`src/rtl/kbd_pkg.sv`:
```
// Shared constants, parser state encoding and key-event record for the
// PS/2 key event queue.
package kbd_pkg;

   localparam logic [7:0] PS2_EXT    = 8'hE0;
   localparam logic [7:0] PS2_BRK    = 8'hF0;
   localparam logic [7:0] PS2_PAUSE  = 8'hE1;
   localparam logic [7:0] PS2_BAT    = 8'hAA;
   localparam logic [7:0] PS2_ACK    = 8'hFA;
   localparam logic [7:0] PS2_RESEND = 8'hFE;
   localparam logic [7:0] PS2_ERR0   = 8'h00;
   localparam logic [7:0] PS2_ERR1   = 8'hFF;

   // Bytes that follow the leading E1 of a Pause sequence.
   localparam logic [2:0] PAUSE_TAIL = 3'd7;

   typedef enum logic [1:0] {
      ST_IDLE   = 2'd0,
      ST_PREFIX = 2'd1,
      ST_PAUSE  = 2'd2
   } parse_state_e;

   typedef struct packed {
      logic       ext;
      logic       make;
      logic [7:0] code;
   } key_event_t;

   // Controller error bytes; never a key code, even after a prefix.
   function automatic logic is_err_byte(input logic [7:0] b);
      return (b == PS2_ERR0) || (b == PS2_ERR1);
   endfunction

   // Controller status/handshake bytes, only meaningful outside a sequence.
   function automatic logic is_status_byte(input logic [7:0] b);
      return (b == PS2_BAT) || (b == PS2_ACK) || (b == PS2_RESEND);
   endfunction

endpackage

```
`src/rtl/kbd_event_queue_if.sv`:
```
// Byte-in / event-out bundle of the key event queue.
interface kbd_event_queue_if #(
   parameter int DEPTH = 4
);
   localparam int CW = $clog2(DEPTH) + 1;

   logic          ps2_key_en;
   logic [7:0]    ps2_key_data;
   logic [7:0]    keycode;
   logic          ext;
   logic          make;
   logic          keycode_valid;
   logic          keycode_ready;
   logic [CW-1:0] count;
   logic          overflow;
   logic          clr_overflow;

   modport slave (
      input  ps2_key_en, ps2_key_data, keycode_ready, clr_overflow,
      output keycode, ext, make, keycode_valid, count, overflow
   );

   modport master (
      output ps2_key_en, ps2_key_data, keycode_ready, clr_overflow,
      input  keycode, ext, make, keycode_valid, count, overflow
   );
endinterface

```
`src/rtl/kbd_event_fifo.sv`:
```
// Generic synchronous FIFO. Head entry is read straight from the storage
// flops; push into a full FIFO is accepted only when a pop frees a slot.
module kbd_event_fifo #(
   parameter int WIDTH = 10,
   parameter int DEPTH = 4
) (
   input  logic                     clk,
   input  logic                     reset_n,
   input  logic                     push,
   input  logic [WIDTH-1:0]         wr_data,
   input  logic                     pop,
   output logic [WIDTH-1:0]         rd_data,
   output logic                     full,
   output logic                     empty,
   output logic [$clog2(DEPTH):0]   count
);
   localparam int AW = $clog2(DEPTH);
   localparam logic [AW:0] FULL_CNT = (AW+1)'(DEPTH);

   logic [WIDTH-1:0] mem_q [DEPTH];
   logic [WIDTH-1:0] mem_d [DEPTH];
   logic [AW-1:0]    wr_ptr_q, wr_ptr_d;
   logic [AW-1:0]    rd_ptr_q, rd_ptr_d;
   logic [AW:0]      count_q, count_d;
   logic             push_ok, pop_ok;

   // Qualify requests and compute next pointers, count and storage.
   always_comb begin
      pop_ok   = pop && (count_q != '0);
      push_ok  = push && ((count_q != FULL_CNT) || pop_ok);
      mem_d    = mem_q;
      wr_ptr_d = wr_ptr_q;
      rd_ptr_d = rd_ptr_q;
      count_d  = count_q;
      if (push_ok) begin
         mem_d[wr_ptr_q] = wr_data;
         wr_ptr_d        = wr_ptr_q + AW'(1);
      end
      if (pop_ok) begin
         rd_ptr_d = rd_ptr_q + AW'(1);
      end
      case ({push_ok, pop_ok})
         2'b10:   count_d = count_q + (AW+1)'(1);
         2'b01:   count_d = count_q - (AW+1)'(1);
         default: count_d = count_q;
      endcase
   end

   // Storage, pointers and occupancy registers.
   always_ff @(posedge clk or negedge reset_n) begin
      if (!reset_n) begin
         for (int i = 0; i < DEPTH; i++) mem_q[i] <= '0;
         wr_ptr_q <= '0;
         rd_ptr_q <= '0;
         count_q  <= '0;
      end else begin
         mem_q    <= mem_d;
         wr_ptr_q <= wr_ptr_d;
         rd_ptr_q <= rd_ptr_d;
         count_q  <= count_d;
      end
   end

   assign rd_data = mem_q[rd_ptr_q];
   assign full    = (count_q == FULL_CNT);
   assign empty   = (count_q == '0);
   assign count   = count_q;

endmodule

```
`src/rtl/kbd_event_queue.sv`:
```
// PS/2 scan-byte parser feeding a key-event FIFO with a valid/ready pop port.
//
//   state     | meaning
//   ----------+-----------------------------------------------------------
//   ST_IDLE   | waiting for the first byte of a key sequence
//   ST_PREFIX | E0 and/or F0 seen; next ordinary byte completes the event
//   ST_PAUSE  | inside the E1 Pause sequence, counting its tail bytes
module kbd_event_queue
   import kbd_pkg::*;
#(
   parameter int DEPTH           = 4,
   parameter int SUPPRESS_REPEAT = 1,
   parameter int EMIT_PAUSE      = 1
) (
   input logic              clk,
   input logic              reset_n,
   kbd_event_queue_if.slave bus
);
   localparam int CW = $clog2(DEPTH) + 1;

   parse_state_e state_q, state_d;
   logic         ext_f_q, ext_f_d;
   logic         brk_f_q, brk_f_d;
   logic [2:0]   pause_cnt_q, pause_cnt_d;
   logic         last_valid_q, last_valid_d;
   logic [8:0]   last_key_q, last_key_d;
   logic         overflow_q, overflow_d;

   logic         cand_valid;
   logic         cand_pause;
   key_event_t   cand_evt;
   logic         push;
   logic         drop;
   key_event_t   head;
   logic         fifo_full, fifo_empty;
   logic [CW-1:0] fifo_count;
   logic [7:0]   b;

   assign b = bus.ps2_key_data;

   // Parser and filter state registers.
   always_ff @(posedge clk or negedge reset_n) begin
      if (!reset_n) begin
         state_q      <= ST_IDLE;
         ext_f_q      <= 1'b0;
         brk_f_q      <= 1'b0;
         pause_cnt_q  <= '0;
         last_valid_q <= 1'b0;
         last_key_q   <= '0;
         overflow_q   <= 1'b0;
      end else begin
         state_q      <= state_d;
         ext_f_q      <= ext_f_d;
         brk_f_q      <= brk_f_d;
         pause_cnt_q  <= pause_cnt_d;
         last_valid_q <= last_valid_d;
         last_key_q   <= last_key_d;
         overflow_q   <= overflow_d;
      end
   end

   // Next parser state, prefix flags and Pause tail counter.
   always_comb begin
      state_d     = state_q;
      ext_f_d     = ext_f_q;
      brk_f_d     = brk_f_q;
      pause_cnt_d = pause_cnt_q;
      if (bus.ps2_key_en) begin
         case (state_q)
            ST_IDLE: begin
               if (b == PS2_EXT) begin
                  ext_f_d = 1'b1;
                  state_d = ST_PREFIX;
               end else if (b == PS2_BRK) begin
                  brk_f_d = 1'b1;
                  state_d = ST_PREFIX;
               end else if (b == PS2_PAUSE) begin
                  pause_cnt_d = PAUSE_TAIL;
                  state_d     = ST_PAUSE;
               end
            end
            ST_PREFIX: begin
               if (b == PS2_EXT) begin
                  ext_f_d = 1'b1;
               end else if (b == PS2_BRK) begin
                  brk_f_d = 1'b1;
               end else begin
                  ext_f_d = 1'b0;
                  brk_f_d = 1'b0;
                  if (b == PS2_PAUSE) begin
                     pause_cnt_d = PAUSE_TAIL;
                     state_d     = ST_PAUSE;
                  end else begin
                     state_d = ST_IDLE;
                  end
               end
            end
            ST_PAUSE: begin
               pause_cnt_d = pause_cnt_q - 3'd1;
               if (pause_cnt_q <= 3'd1) state_d = ST_IDLE;
            end
            default: begin
               state_d = ST_IDLE;
               ext_f_d = 1'b0;
               brk_f_d = 1'b0;
            end
         endcase
      end
   end

   // Candidate event produced by the current byte.
   always_comb begin
      cand_valid = 1'b0;
      cand_pause = 1'b0;
      cand_evt   = '{ext: 1'b0, make: 1'b1, code: b};
      if (bus.ps2_key_en) begin
         case (state_q)
            ST_IDLE: begin
               cand_valid = (b != PS2_EXT) && (b != PS2_BRK) && (b != PS2_PAUSE) &&
                            !is_err_byte(b) && !is_status_byte(b);
            end
            ST_PREFIX: begin
               cand_valid = (b != PS2_EXT) && (b != PS2_BRK) && (b != PS2_PAUSE) &&
                            !is_err_byte(b);
               cand_evt   = '{ext: ext_f_q, make: ~brk_f_q, code: b};
            end
            ST_PAUSE: begin
               cand_valid = (pause_cnt_q <= 3'd1) && (EMIT_PAUSE != 0);
               cand_pause = 1'b1;
               cand_evt   = '{ext: 1'b1, make: 1'b1, code: PS2_PAUSE};
            end
            default: cand_valid = 1'b0;
         endcase
      end
   end

   // Repeat suppression: track the held key and decide whether to push.
   always_comb begin
      push         = 1'b0;
      last_valid_d = last_valid_q;
      last_key_d   = last_key_q;
      if (cand_valid) begin
         if (cand_pause) begin
            push = 1'b1;
         end else if (cand_evt.make) begin
            if ((SUPPRESS_REPEAT != 0) && last_valid_q &&
                ({cand_evt.ext, cand_evt.code} == last_key_q)) begin
               push = 1'b0;
            end else begin
               push         = 1'b1;
               last_valid_d = 1'b1;
               last_key_d   = {cand_evt.ext, cand_evt.code};
            end
         end else begin
            push = 1'b1;
            if (last_valid_q && ({cand_evt.ext, cand_evt.code} == last_key_q))
               last_valid_d = 1'b0;
         end
      end
   end

   // Sticky overflow; a full FIFO only loses the push when nothing is popped.
   always_comb begin
      drop       = push && fifo_full && !bus.keycode_ready;
      overflow_d = (overflow_q && !bus.clr_overflow) || drop;
   end

   kbd_event_fifo #(
      .WIDTH ($bits(key_event_t)),
      .DEPTH (DEPTH)
   ) u_fifo (
      .clk     (clk),
      .reset_n (reset_n),
      .push    (push),
      .wr_data (cand_evt),
      .pop     (bus.keycode_ready && !fifo_empty),
      .rd_data (head),
      .full    (fifo_full),
      .empty   (fifo_empty),
      .count   (fifo_count)
   );

   assign bus.keycode       = head.code;
   assign bus.ext           = head.ext;
   assign bus.make          = head.make;
   assign bus.keycode_valid = !fifo_empty;
   assign bus.count         = fifo_count;
   assign bus.overflow      = overflow_q;

endmodule

```
`src/flat_wrapper.sv`:
```
// flat-port wrapper written by rule: the top's interface ports become plain ports
module kbd_event_queue_flat import kbd_pkg::*;
#(
   parameter int DEPTH           = 4,
   parameter int SUPPRESS_REPEAT = 1,
   parameter int EMIT_PAUSE      = 1
)
  (clk, reset_n, bus_ps2_key_en, bus_ps2_key_data, bus_keycode_ready, bus_clr_overflow, bus_keycode, bus_ext, bus_make, bus_keycode_valid, bus_count, bus_overflow);
  kbd_event_queue_if #(.DEPTH(DEPTH)) bus_i ();
  input logic clk;
  input logic reset_n;
  input wire logic [$bits(bus_i.ps2_key_en)-1:0] bus_ps2_key_en;
  input wire logic [$bits(bus_i.ps2_key_data)-1:0] bus_ps2_key_data;
  input wire logic [$bits(bus_i.keycode_ready)-1:0] bus_keycode_ready;
  input wire logic [$bits(bus_i.clr_overflow)-1:0] bus_clr_overflow;
  output wire logic [$bits(bus_i.keycode)-1:0] bus_keycode;
  output wire logic [$bits(bus_i.ext)-1:0] bus_ext;
  output wire logic [$bits(bus_i.make)-1:0] bus_make;
  output wire logic [$bits(bus_i.keycode_valid)-1:0] bus_keycode_valid;
  output wire logic [$bits(bus_i.count)-1:0] bus_count;
  output wire logic [$bits(bus_i.overflow)-1:0] bus_overflow;
  assign bus_i.ps2_key_en = bus_ps2_key_en;
  assign bus_i.ps2_key_data = bus_ps2_key_data;
  assign bus_i.keycode_ready = bus_keycode_ready;
  assign bus_i.clr_overflow = bus_clr_overflow;
  assign bus_keycode = bus_i.keycode;
  assign bus_ext = bus_i.ext;
  assign bus_make = bus_i.make;
  assign bus_keycode_valid = bus_i.keycode_valid;
  assign bus_count = bus_i.count;
  assign bus_overflow = bus_i.overflow;
  kbd_event_queue #(.DEPTH(DEPTH), .SUPPRESS_REPEAT(SUPPRESS_REPEAT), .EMIT_PAUSE(EMIT_PAUSE)) u_core (.clk(clk), .reset_n(reset_n), .bus(bus_i));
endmodule
```
`config.mk`:
```
export PLATFORM = ihp-sg13g2
export DESIGN_NAME = kbd_event_queue_flat
export DESIGN_NICKNAME = d
export VERILOG_FILES = /design/src/rtl/kbd_pkg.sv /design/src/rtl/kbd_event_queue_if.sv /design/src/rtl/kbd_event_fifo.sv /design/src/rtl/kbd_event_queue.sv /design/src/flat_wrapper.sv
export SDC_FILE = /design/constraint.sdc
export NUM_CORES = 1
export LEC_CHECK = 0
export ABC_AREA = 1
export BUFFER_PORTS_ARGS = -buffer_cell sg13g2_buf_1
export CORE_UTILIZATION = 43
export CTS_CLUSTER_DIAMETER = 50
export DETAILED_ROUTE_END_ITERATION = 10
export HOLD_SLACK_MARGIN = 0.06
export PLACE_DENSITY = 0.69
export SLEW_MARGIN = 25
export SYNTH_ARGS = -nofsm -noshare
export SYNTH_HDL_FRONTEND = slang
export SYNTH_SLANG_ARGS = --single-unit
export TNS_END_PERCENT = 10
```
`constraint.sdc`:
```
create_clock -name clk -period 2.1 [get_ports clk]
set_input_delay 0 -clock clk [delete_from_list [all_inputs] [get_ports clk]]
set_output_delay 0 -clock clk [all_outputs]
set_load 0.01 [all_outputs]
```
== Word level (Yosys, flattened, before mapping) ==
Cells that the tools add are included.
Word-level totals
  register bits: 65
  input bits: 13
  output and inout bits: 15
Cells by class
  add/subtract/negate cells: 5
  $lt $le $gt $ge: 4
  equal/unequal tests: 29
  multiplexer cells: 41
  bitwise gates (word level): 6
  reduce and logical (&&, ||, !) cells: 36
Operator list (number)
  equality test 8 bit, second input constant: 7
  bitwise mux 40 bit: 1
  2-to-1 mux 10 bit: 4
  != test 8 bit, second input constant: 3
  binary-select mux 10 bit (select 2 bit): 1
  demux 10 bit (select 2 bit): 1
  one-hot mux 10 bit (2 select lines): 1
  2-to-1 mux 1 bit: 17
  AND reduction 5 bit: 3
  2-to-1 mux 2 bit: 7
  logical AND 1 bit: 12
  != test 2 bit, second input constant: 6
  one-hot mux 3 bit (2 select lines): 2
  AND reduction 4 bit: 3
  equality test 9 bit: 1
  2-to-1 mux 3 bit: 3
  one-hot mux 1 bit (3 select lines): 3
  zero test 8 bit: 1
  != test 2 x 1 -> 1 bit, second input constant: 4
  greater-or-equal comparator 3 bit, second input constant: 2
  inverter 2 -> 3 bit: 2
  one-hot mux 2 bit (3 select lines): 1
  nonzero test 2 bit: 3
  subtractor 3 x 1 -> 3 bit, second input constant: 2
  17 further kinds: 31

== Depth between registers and ports, before layout ==
Gate-level depths: netlist of the first run.
  depth after elaboration: 12
  mapped depth: 16
  depth with buffers taken out: 16

== Modules after synthesis ==
Synthesis of the first run repeated with hierarchy kept, for this count alone.
Unflattened totals
  cells, all modules: 438
  area, all modules: 6366.3 um2
Modules (own cells, without submodules)
  kbd_event_fifo: instances 1, cells each 244, area an instance 3985.9 um2
  kbd_event_queue: instances 1, cells each 194, area an instance 2380.4 um2

== Worst setup path after synthesis of the first run ==
OpenSTA, ideal clock, no wires.
  path kind: register -> register
  start: reg u_core.state_q[1]
  end: reg u_core.u_fifo.mem_q[4] (netlist name)
  data arrival time: 1.327 ns
  setup slack: 0.644 ns
  stages on the path, launching flop included: 15
  buffers on the path: 2
  period minus slack after synthesis: 1.456 ns
  cells stage by stage: dfrbpq_1 -> nand3_1 -> buf_8 -> nand2_1 -> nand2_1 -> nand2_1 -> nand3_1 -> nor2_2 -> nand3_1 -> nand3_1 -> nor2_2 -> nand2_2 -> buf_4 -> nand2_1 -> o21ai_1
Between the ends
  word-level cells in the longest chain between the ends: 10
  elaborated cells between the ends (all ways): 17
RTL lines
  start, declared: RTL line kbd_event_queue.sv:21  | parse_state_e state_q, state_d;
  start signal, assigned: RTL line kbd_event_queue.sv:52  | state_q <= state_d;
  equality test 2 bit or equality test 2 x 1 -> 1 bit (tied branches): RTL line kbd_event_queue.sv:117  | case (state_q)
  one-hot mux 10 bit (2 select lines): RTL line kbd_event_queue.sv:117
  2-to-1 mux 10 bit: RTL line kbd_event_queue.sv:116  | if (bus.ps2_key_en) begin
  equality test 9 bit: RTL line kbd_event_queue.sv:147  | ({cand_evt.ext, cand_evt.code} == last_key_q)) begin
  logical AND 1 bit: RTL line kbd_event_queue.sv:146  | if ((SUPPRESS_REPEAT != 0) && last_valid_q &&
  2-to-1 mux 1 bit: RTL line kbd_event_queue.sv:146
  2-to-1 mux 1 bit: RTL line kbd_event_queue.sv:145  | end else if (cand_evt.make) begin
  2-to-1 mux 1 bit: RTL line kbd_event_queue.sv:143  | if (cand_pause) begin
  2-to-1 mux 1 bit: RTL line kbd_event_queue.sv:142  | if (cand_valid) begin
  logical AND 1 bit: RTL line kbd_event_fifo.sv:30  | push_ok = push && ((count_q != FULL_CNT) || pop_ok);
  end signal, assigned: RTL line kbd_event_fifo.sv:57  | mem_q <= mem_d;
  end, declared: RTL line kbd_event_fifo.sv:20  | logic [WIDTH-1:0] mem_q [DEPTH];
Parallel ways exist; a longest one is shown, timed or not.
A chain may end at the register's enable or synchronous reset.

== Final worst setup path of the first run ==
  start: in bus_ps2_key_data[7]
  end: reg u_core.u_fifo.mem_q[13] (netlist name)
Between the ends
  word-level cells in the longest chain between the ends: 9
  elaborated cells between the ends (all ways): 28
RTL lines
  start, declared: RTL line flat_wrapper.sv:13  | input wire logic [$bits(bus_i.ps2_key_data)-1:0] bus_ps2_key_data;
  one-hot mux 10 bit (2 select lines), or another cell as far along: RTL line kbd_event_queue.sv:117
  2-to-1 mux 10 bit, or another cell as far along: RTL line kbd_event_queue.sv:116
  equality test 9 bit, or another cell as far along: RTL line kbd_event_queue.sv:147
  logical AND 1 bit, or another cell as far along: RTL line kbd_event_queue.sv:146
  2-to-1 mux 1 bit or logical AND 1 bit (tied branches): RTL line kbd_event_queue.sv:146, kbd_event_queue.sv:120
  2-to-1 mux 1 bit or one-hot mux 1 bit (3 select lines) (tied branches): RTL line kbd_event_queue.sv:145, kbd_event_queue.sv:117
  2-to-1 mux 1 bit (on tied branches): RTL line kbd_event_queue.sv:143, kbd_event_queue.sv:116
  2-to-1 mux 1 bit *: RTL line kbd_event_queue.sv:142
  logical AND 1 bit *: RTL line kbd_event_fifo.sv:30
Every way passes the cells marked *; elsewhere a longest branch is shown, timed or not.

==> run summary, run 1 <==
Largest net degree at the start of global routing: 17
# Taps: 0
Core area: 0.0142 mm2
Reg2Reg Depth: 13
Synth top cells by count: nand2_1, dfrbpq_1, o21ai_1
Power density over the cells: 642 mW/mm2
Dpl cells: 490
Worst hold stages: 4
Mux contribution to synthesized area: 0%
Syn Area/Cell: 14.4 um2
GR Util All Layers: 7.01%
IO Pins: 28
Drt pass-1 iters: 4
Fmax: 515 MHz
GPL Wtd Cong: 0.492
Antenna cells: 0
Tot Pwr: 4.68 mW
Antenna viol nets, final: 0
Int Pwr: 3.39 mW
CTS H-Tree Depth: 4
Synth area leader: dfrbpq_1
Post-synthesis compound-gate area fraction: 14.7%
Seq cells post-synth: 65
Netlist Area Pre-Place: 0.00635 mm2
Remaining DRCs: 0
Routed wire length: 11.8 mm
Clk Latency, worst-skew pair: 330 ps
Dpl hpwl: 9.05 mm
Synth Net Count: 455
Max-fanout violation count: 1
TritonCTS Buffers: 17
Simple-gate portion of the synthesized area: 25.5%
Worst EP required: 2300 ps
Sw Ratio: 27.5%
Reg2reg setup slack: 280 ps
First-pass GRT wire length: 19.5 mm
Starting DRT DRC Count: 150
Hold_ws: 99.4 ps
Dominant cell by count in the synthesized netlist: nand2_1
Largest family of logic cells by synthesized area: simple AND/OR/NAND/NOR gates
Port Buffer Count: 27
Die height: 157 um
Largest cells by area after synthesis: dfrbpq_1, nand2_1, o21ai_1
Sequential share of power: 54.5%
Setup-failing EPs final: 0
Status: complete, but fails checks
Die area: 0.0245 mm2
Xor/xnor cell area share of the yosys netlist: 1.37%
Sink Count: 65
Clock network fraction of total power: 20.6%
RSZ-0062 raised after global routing: yes
CTS tree: built
Failing checks: fanout limit
Final Skew: 5.13 ps
Total congestion overflow: 0
Clk buf depth: 2
WP data arrival: 2140 ps
Row cnt: 31
Synth Instances: 442
Fin crit share: 92.5%
Final net count: 535
Clock transition at path regs: 30 ps
Max_cap viols: 0
Finished Layout Cells: 535
Count of final hold-check violations: 0
Number of global-route vias before repair: 3190
Worst slew pin tran: 243 ps
Post-synth top flop: dfrbpq_1
Final min period: 1940 ps
Net switching power: 1.29 mW
Synth cell types: 26
Crit start category: input port
Yosys warning total: 1
Crit-path max FO: 8
Via count: 3138
Area Overhead vs Synth: 14.8%
Die width: 157 um
Worst Setup Path Type: in2reg
Combinational power share: 24.8%
Fillers: 860
CP endpoint kind: register
Vias per cell: 5.87
Routed WL per cell: 22.1 um
Lkg Pwr: 460 nW
Seq/Total Area, Yosys: 50.1%
Worst min path class: in2reg
Initial antenna violation count: 0
Top-area cell type share of the netlist area: 50.1%
Max VDD drop: 5.83 mV
Max-slew violation count: 0
Normalized max-slew margin: 90.3%
Fraction of layout cells with a size suffix above 1: 6.92%
CTS root buffer: buf_4
Initial core utilization: 44.8%
==> placed cells by master (no fill, tap or decap), types with 10 or more instances in the layout <==
cell,Yosys,routed
buf_1,6,61
o21ai_1,60,60
dfrbpq_1,65,65
nor2_1,26,26
inv_1,50,65
nor3_1,14,14
nand2_1,112,112
dlygate4sd3_1,0,11
buf_8,2,16
a21oi_1,29,29
a22oi_1,10,10
nand3_1,26,26
==> metrics by stage <==
stage	TNS [ps]	utilization, %	setup WS (ps)	area (um2)
finish	0	51.4	158	7290
global route	-11.3	51.4	-5.17	7290
CTS	0	51.1	99.7	7240
detailed placement	0	46.5	213	6580
global placement	0	46.5	247	6580
floorplan	0	-	644	6350
==> critical path, stage by stage <==
cell,delay [ps]
dlygate4sd3_1,360
buf_1,90
nand2_1,40
dlygate4sd3_1,370
nor3_1,60
inv_1,70
nor2_1,60
nor2_1,90
nand2_1,100
nor2_1,100
nor2b_1,70
inv_1,50
nand3_1,180
nor2_2,120
nand2_2,120
buf_2,150
o21ai_1,100
==> kinds of logic after synthesis <==
family | Yosys count
buffers and inverters | 69
AO/OA/AOI/OAI | 100
XOR/XNOR | 6
AND/OR/NAND/NOR | 202
flip-flops | 65
==> final timing paths <==
path                                                      from                             endpoint
setup / recovery                           bus_ps2_key_data[7]  u_core.u_fifo.mem_q[13]$_DFFE_PN0P_
hold / removal                             bus_ps2_key_data[1]  u_core.u_fifo.mem_q[31]$_DFFE_PN0P_
setup reg to reg                 u_core.state_q[1]$_DFFE_PN0P_  u_core.u_fifo.mem_q[35]$_DFFE_PN0P_
hold reg to reg            u_core.u_fifo.mem_q[36]$_DFFE_PN0P_  u_core.u_fifo.mem_q[36]$_DFFE_PN0P_
max in group asynchronous                              reset_n   u_core.u_fifo.mem_q[3]$_DFFE_PN0P_
min in group asynchronous                              reset_n    u_core.pause_cnt_q[0]$_DFFE_PN0P_
==> flip-flops by register name, summed over array words and instances, names as in the netlist <==
register,flops
u_core.last_valid_q,1
u_core.state_q,2
u_core.bus.overflow,1
u_core.u_fifo.count,3
u_core.u_fifo.rd_ptr_q,2
u_core.pause_cnt_q,3
u_core.last_key_q,9
u_core.u_fifo.wr_ptr_q,2
u_core.ext_f_q,1
u_core.brk_f_q,1
u_core.u_fifo.mem_q,40
==> power by group through the flow <==
stage	clock network, mW	registers, mW	logic, mW
2_1_floorplan	0	2.51	0.825
3_3_place_gp	0	2.57	1.10
3_5_place_dp	0	2.57	1.13
4_1_cts	0.985	2.56	1.16
5_1_grt	1.05	2.59	1.33
6_report	0.967	2.55	1.16
==> metal layers <==
layer	track usage [%]	part of all wire, %	wire length (um)	up-vias
Metal5	0	0.36	43	-
Metal1	-	-	-	1675
Metal4	0	1.6	190	4
Metal3	11.2	44	5210	37
Metal2	17.5	54	6390	1422
==> cell type report <==
cell class                      count  area [um2]  area share [%]
Timing Repair Buffer               79         713            9.78
Clock buffer                       17         392            5.37
Clock inverter                     15        81.6            1.12
Sequential cell                    65        3180            43.7
Inverter                           51         283            3.88
Multi-Input combinational cell    308        2640            36.2
==> repair_timing <==
action | 4_1_cts | 5_1_grt
setup buffers | 0 | 2
resized for setup | 0 | 10
endpoints found under the setup margin | 0 | 34
hold buffers | 11 | 0
hold endpoints to repair | 16 | 0
Power figures use the tool's default switching activity.
==> run 2: changes to the inputs <==
CORE_UTILIZATION = 50   (was 43)
PLACE_DENSITY = 0.77   (was 0.69)
clock period = 2.3 ns   (was 2.1 ns; I/O delays follow)
==> run summary, run 2 (same netlist as run 1, synthesis figures left out) <==
WP data arrival: 2180 ps (was 2140 ps)
Pre-CTS worst setup slack: 207 ps (was 213 ps)
Max VDD drop: 5.86 mV (was 5.83 mV)
Reg2Reg Depth: 16 (was 13)
Status: complete, but fails checks (unchanged)
Max-fanout violation count: 1 (unchanged)
Setup-failing EPs final: 0 (unchanged)
# Taps: 0 (unchanged)
Initial antenna violation count: 0 (unchanged)
Final setup TNS: 0 ps (unchanged)
Clk Latency, worst-skew pair: 330 ps (about the same)
Sequential Area: 0.00318 mm2 (unchanged)
Antenna cells: 0 (unchanged)
Hold Startpoint: bus_ps2_key_data[4] (was bus_ps2_key_data[1])
First-pass GRT wire length: 19.0 mm (was 19.5 mm)
CTS H-Tree Depth: 4 (unchanged)
Reg-to-Reg End: u_core.u_fifo.mem_q[23]$_DFFE_PN0P_ (was u_core.u_fifo.mem_q[35]$_DFFE_PN0P_)
Fin crit share: 86.7%
Die area: 0.0218 mm2 (was 0.0245 mm2)
Routed wire length: 11.7 mm (was 11.8 mm)
Final WS setup: 306 ps (was 158 ps)
CTS root buffer: buf_4 (unchanged)
Die height: 148 um (was 157 um)
Reg2reg setup slack: 310 ps (was 280 ps)
Fraction of layout cells with a size suffix above 1: 6.02% (was 6.92%)
Largest Register: u_core.u_fifo.mem_q (unchanged)
Largest register FFs: 40 (unchanged)
Total congestion overflow: 0 (unchanged)
Final net count: 532 (was 535)
Max incr delay on CP: 220 ps (was 370 ps)
Max_cap viols: 0 (unchanged)
GPL Wtd Cong: 0.488 (was 0.492)
Worst Setup Path Type: reg2reg (was in2reg)
Design area: 0.00723 mm2 (was 0.00729 mm2)
Ordered cell list for the critical path: inv_4 -> nand3_1 -> buf_4 -> buf_2 -> buf_1 -> nand2_1 -> nand2_1 -> nand2_1 -> nand2_1 -> nor2_2 -> nand3_1 -> nand3_1 -> nor2_2 -> nand2_2 -> buf_1 -> o21ai_1 (was dlygate4sd3_1 -> buf_1 -> nand2_1 -> dlygate4sd3_1 -> nor3_1 -> inv_1 -> nor2_1 -> nor2_1 -> nand2_1 -> nor2_1 -> nor2b_1 -> inv_1 -> nand3_1 -> nor2_2 -> nand2_2 -> buf_2 -> o21ai_1)
GR Util All Layers: 7.62% (was 7.01%)
Crit-path max FO: 8 (unchanged)
Crit start category: register (was input port)
Count of final hold-check violations: 0 (unchanged)
Routed WL per cell: 22.1 um (about the same)
Fmax: 501 MHz
Worst setup startpoint: u_core.state_q[0]$_DFFE_PN0P_ (was bus_ps2_key_data[7])
Starting DRT DRC Count: 232 (was 150)
Tot Pwr: 4.26 mW (was 4.68 mW)
CP endpoint kind: register (unchanged)
Antenna viol nets, final: 0 (unchanged)
Min-Delay Endpoint: u_core.pause_cnt_q[2]$_DFFE_PN0P_ (was u_core.u_fifo.mem_q[31]$_DFFE_PN0P_)
Remaining DRCs: 0 (unchanged)
Wire length on Metal4: 625 um (was 190 um)
Failing checks: fanout limit (unchanged)
Final min period: 1990 ps
Dpl cells: 487 (was 490)
Dpl hpwl: 8.87 mm (was 9.05 mm)
Largest regs: u_core.u_fifo.mem_q (40), u_core.last_key_q (9) (unchanged)
Via count: 3216 (was 3138)
CP most frequent cell: nand2_1 (was nor2_1)
Finished Layout Cells: 532 (was 535)
Core area: 0.0123 mm2 (was 0.0142 mm2)
Vias per cell: 6.05 (was 5.87)
Clock transition at path regs: 30 ps (about the same)
Fillers: 677 (was 860)
Largest net degree at the start of global routing: 17 (unchanged)
Number of global-route vias before repair: 3136 (was 3190)
Worst hold stages: 4 (unchanged)
Placed Area: 0.00656 mm2 (was 0.00658 mm2)
Normalized max-slew margin: 88.0% (was 90.3%)
RR Startpoint: u_core.state_q[0]$_DFFE_PN0P_ (was u_core.state_q[1]$_DFFE_PN0P_)
Initial core utilization: 51.6% (was 44.8%)
Sink Count: 65 (unchanged)
Worst slew pin tran: 301 ps (was 243 ps)
CTS tree: built (unchanged)
Die width: 148 um (was 157 um)
WL Metal2: 5.99 mm (was 6.39 mm)
Worst EP required: 2490 ps (was 2300 ps)
IO Pins: 28 (unchanged)
Metal3 wire length: 5.13 mm (was 5.21 mm)
Most frequent cells in the layout: nand2_1, inv_1, dfrbpq_1 (unchanged)
Area Overhead vs Synth: 13.9% (was 14.8%)
Max-slew violation count: 0 (unchanged)
TritonCTS Buffers: 17 (unchanged)
Commonest non-fill, non-tap cell in the layout: nand2_1 (unchanged)
Clk buf depth: 2 (unchanged)
Multi-input gate area: 0.00264 mm2 (unchanged)
Port Buffer Count: 27 (unchanged)
Row cnt: 29 (was 31)
Lkg Pwr: 355 nW (was 460 nW)
RSZ-0062 raised after global routing: no (was yes)
Final Skew: 3.70 ps (was 5.13 ps)
Power density over the cells: 589 mW/mm2 (was 642 mW/mm2)
Drt pass-1 iters: 4 (unchanged)
Worst min path class: in2reg (unchanged)
CTS-repair resized insts: 0 (unchanged)
Slowest library cell on the worst path: dfrbpq_1 (was dlygate4sd3_1)
-- run 2: final cells by class --
class                      count  area share, %
inverter                      51           3.91
multi-input combinational    308           36.5
sequential                    65           44.0
clock buffer                  17           5.42
clock inverter                15           1.13
timing repair buffer          76           9.01
-- run 2: what timing repair did --
item,4_1_cts,5_1_grt
hold endpoints to repair,24,0
hold buffers,10,0
endpoints found under the setup margin,0,6
setup buffers,0,3
-- run 2: power breakdown --
part | switching (mW) | internal (mW) | total, mW
combinational | 0.662 | 0.392 | 1.05
sequential | 0.184 | 2.15 | 2.33
clock | 0.328 | 0.543 | 0.871
-- run 2: through the flow --
stage / hold slack (ps) / utilization, %
after floorplan: 97.0 / -
after global placement: 196 / 53.3
after detailed placement: 193 / 53.3
after CTS: 61.6 / 58.5
after global routing: 92.4 / 58.7
final: 83.0 / 58.7
-- run 2: critical path: cells and delay by family (launching register included) --
family / cells / cell delay [ps]
DFF: 1 / 220
and+or+nand+nor: 10 / 900
AOI/OAI and AO/OA: 1 / 130
buffers and inverters: 5 / 610
-- run 2: worst max path at each step --
| stage | endpoint | slack [ps] | cells after the start |
|---|---|---|---|
| after floorplan | u_core.u_fifo.mem_q[4]$_DFFE_PN0P_ | 840 | 14 |
| after global placement | u_core.u_fifo.mem_q[11]$_DFFE_PN0P_ | 330 | 13 |
| after detailed placement | u_core.u_fifo.mem_q[23]$_DFFE_PN0P_ | 210 | 13 |
| after CTS | u_core.u_fifo.mem_q[20]$_DFFE_PN0P_ | 170 | 14 |
| after global routing | u_core.u_fifo.mem_q[20]$_DFFE_PN0P_ | 40 | 17 |
| final | u_core.u_fifo.mem_q[23]$_DFFE_PN0P_ | 310 | 16 |
-- run 2: per-layer routing --
metal	vias to the layer above	part of all wire, %	track usage, %
Metal5	-	0	0
Metal3	91	44	11.7
Metal1	1668	-	-
Metal2	1457	51	19.4
Metal4	0	5.3	0.317
==> run 3: changes to the inputs <==
clock period = 2.35 ns   (was 2.3 ns; I/O delays follow)
==> run summary, run 3 (same netlist as run 1, synthesis figures left out) <==
Max VDD drop: 4.10 mV (was 5.86 mV)
CTS H-Tree Depth: 4 (unchanged)
Most frequent cells in the layout: nand2_1, inv_1, dfrbpq_1 (unchanged)
Worst slew pin tran: 316 ps (was 301 ps)
Final setup TNS: 0 ps (unchanged)
Post-Route Utilization: 58.7% (about the same)
Clk Latency, worst-skew pair: 330 ps (about the same)
Crit-path max FO: 8 (unchanged)
Setup-failing EPs final: 0 (unchanged)
GR Util All Layers: 7.56% (was 7.62%)
Final min period: 2070 ps (was 1990 ps)
Largest register FFs: 40 (unchanged)
Row cnt: 29 (unchanged)
Fraction of layout cells with a size suffix above 1: 5.65% (was 6.02%)
IO Pins: 28 (unchanged)
Starting DRT DRC Count: 203 (was 232)
Sink Count: 65 (unchanged)
WP data arrival: 2270 ps (was 2180 ps)
Die width: 148 um (unchanged)
Worst Setup Path Type: reg2reg (unchanged)
Initial core utilization: 51.6% (unchanged)
Placed Area: 0.00656 mm2 (about the same)
Normalized max-slew margin: 87.4% (was 88.0%)
Largest Register: u_core.u_fifo.mem_q (unchanged)
WL Metal2: 5.95 mm (was 5.99 mm)
Wire length on Metal4: 471 um (was 625 um)
Antenna viol nets, final: 0 (unchanged)
Fmax: 483 MHz (was 501 MHz)
Largest regs: u_core.u_fifo.mem_q (40), u_core.last_key_q (9) (unchanged)
Max_cap viols: 0 (unchanged)
Worst min path class: in2reg (unchanged)
Failing checks: fanout limit (unchanged)
Lkg Pwr: 354 nW (was 355 nW)
Status: complete, but fails checks (unchanged)
Total congestion overflow: 0 (unchanged)
Number of global-route vias before repair: 3164 (was 3136)
Design area: 0.00723 mm2 (about the same)
Final Skew: 3.88 ps (was 3.70 ps)
Clock transition at path regs: 30 ps (about the same)
Area Overhead vs Synth: 13.9% (about the same)
Metal3 wire length: 5.09 mm (was 5.13 mm)
Final net count: 531 (was 532)
Die height: 148 um (unchanged)
Finished Layout Cells: 531 (was 532)
CP endpoint kind: register (unchanged)
GPL Wtd Cong: 0.491 (was 0.488)
Routed WL per cell: 21.7 um (was 22.1 um)
Vias per cell: 5.91 (was 6.05)
Max-slew violation count: 0 (unchanged)
Drt pass-1 iters: 5 (was 4)
Final WS setup: 279 ps (was 306 ps)
Clk buf depth: 2 (unchanged)
TritonCTS Buffers: 17 (unchanged)
First-pass GRT wire length: 19.0 mm (about the same)
Initial antenna violation count: 0 (unchanged)
RSZ-0062 raised after global routing: no (unchanged)
Largest net degree at the start of global routing: 17 (unchanged)
Routed wire length: 11.5 mm (was 11.7 mm)
CTS root buffer: buf_4 (unchanged)
Core area: 0.0123 mm2 (unchanged)
Commonest non-fill, non-tap cell in the layout: nand2_1 (unchanged)
Die area: 0.0218 mm2 (unchanged)
CTS tree: built (unchanged)
Count of final hold-check violations: 0 (unchanged)
Port Buffer Count: 27 (unchanged)
Pre-CTS worst setup slack: 301 ps (was 207 ps)
# Taps: 0 (unchanged)
Dpl cells: 487 (unchanged)
Dpl hpwl: 8.78 mm (was 8.87 mm)
Max-fanout violation count: 1 (unchanged)
Antenna cells: 0 (unchanged)
Remaining DRCs: 0 (unchanged)
Setup Buffers After CTS: 0 (unchanged)
Power density over the cells: 576 mW/mm2 (was 589 mW/mm2)
Via count: 3140 (was 3216)
Worst EP required: 2550 ps (was 2490 ps)
Fin crit share: 88.1% (was 86.7%)
Crit start category: register (unchanged)
[run 3: changes by cell type in the layout (fill, tap and decap cells not counted)]
cell,change
buf_1,-1
buf_2,-1
buf_4,-1
dlygate4sd3_1,+2
[run 3: layout make-up]
cell class | instances | area [um2]
fillers | 689 | 5080
flip-flops and latches | 65 | 3180
multi-input cells | 308 | 2640
repair buffers | 75 | 653
clock buffers | 17 | 392
inverters | 51 | 283
clock inverters | 15 | 81.6
[run 3: routing by layer]
metal	global-route usage (%)	vias to the layer above	share of wire (%)
Metal5	0	-	0
Metal4	0	0	4.1
Metal3	12.2	94	44
Metal2	18.8	1386	52
Metal1	-	1660	-
[run 3: timing repair]
action	4_1_cts	5_1_grt
endpoints found under the hold margin	24	0
hold buffers	12	0
resized for setup	0	0
[run 3: stage by stage]
stage          hold WS (ps)  power [mW]
2_1_floorplan          97.0        2.98
3_3_place_gp            195        3.26
3_5_place_dp            201        3.30
4_1_cts                86.1        4.18
5_1_grt                 132        4.40
6_report                106        4.16
[run 3: final timing paths]
kind / slack, ps / start / end / cells past startpoint
worst min-delay path: 110 / bus_ps2_key_data[0] / u_core.pause_cnt_q[2]$_DFFE_PN0P_ / 5
worst min register to register: 290 / u_core.u_fifo.mem_q[12]$_DFFE_PN0P_ / u_core.u_fifo.mem_q[12]$_DFFE_PN0P_ / 2
max in group asynchronous: 1320 / reset_n / u_core.u_fifo.mem_q[13]$_DFFE_PN0P_ / 5
min in group asynchronous: 300 / reset_n / u_core.last_key_q[6]$_DFFE_PN0P_ / 2
worst max-delay path: 280 / u_core.state_q[1]$_DFFE_PN0P_ / u_core.u_fifo.mem_q[23]$_DFFE_PN0P_ / 15
worst max register to register: 280 / u_core.state_q[1]$_DFFE_PN0P_ / u_core.u_fifo.mem_q[23]$_DFFE_PN0P_ / 15
[run 3: critical path, stage by stage (launching register included)]
cell and delay (ps):
dfrbpq_1 230, nand3_1 310, buf_1 190, buf_1 140
nand3_1 70, nand2_1 60, nor2b_1 60, nand2_1 70
nor2_2 60, nand3_1 100, nand3_1 140, nor2_2 70
nand2_2 100, buf_1 200, nand2_1 100, o21ai_1 50
[run 3: power breakdown]
| group | internal, mW | switching (mW) |
|---|---|---|
| Combinational | 0.383 | 0.637 |
| Clock | 0.531 | 0.331 |
| Sequential | 2.10 | 0.178 |
| Total | 3.02 | 1.15 |
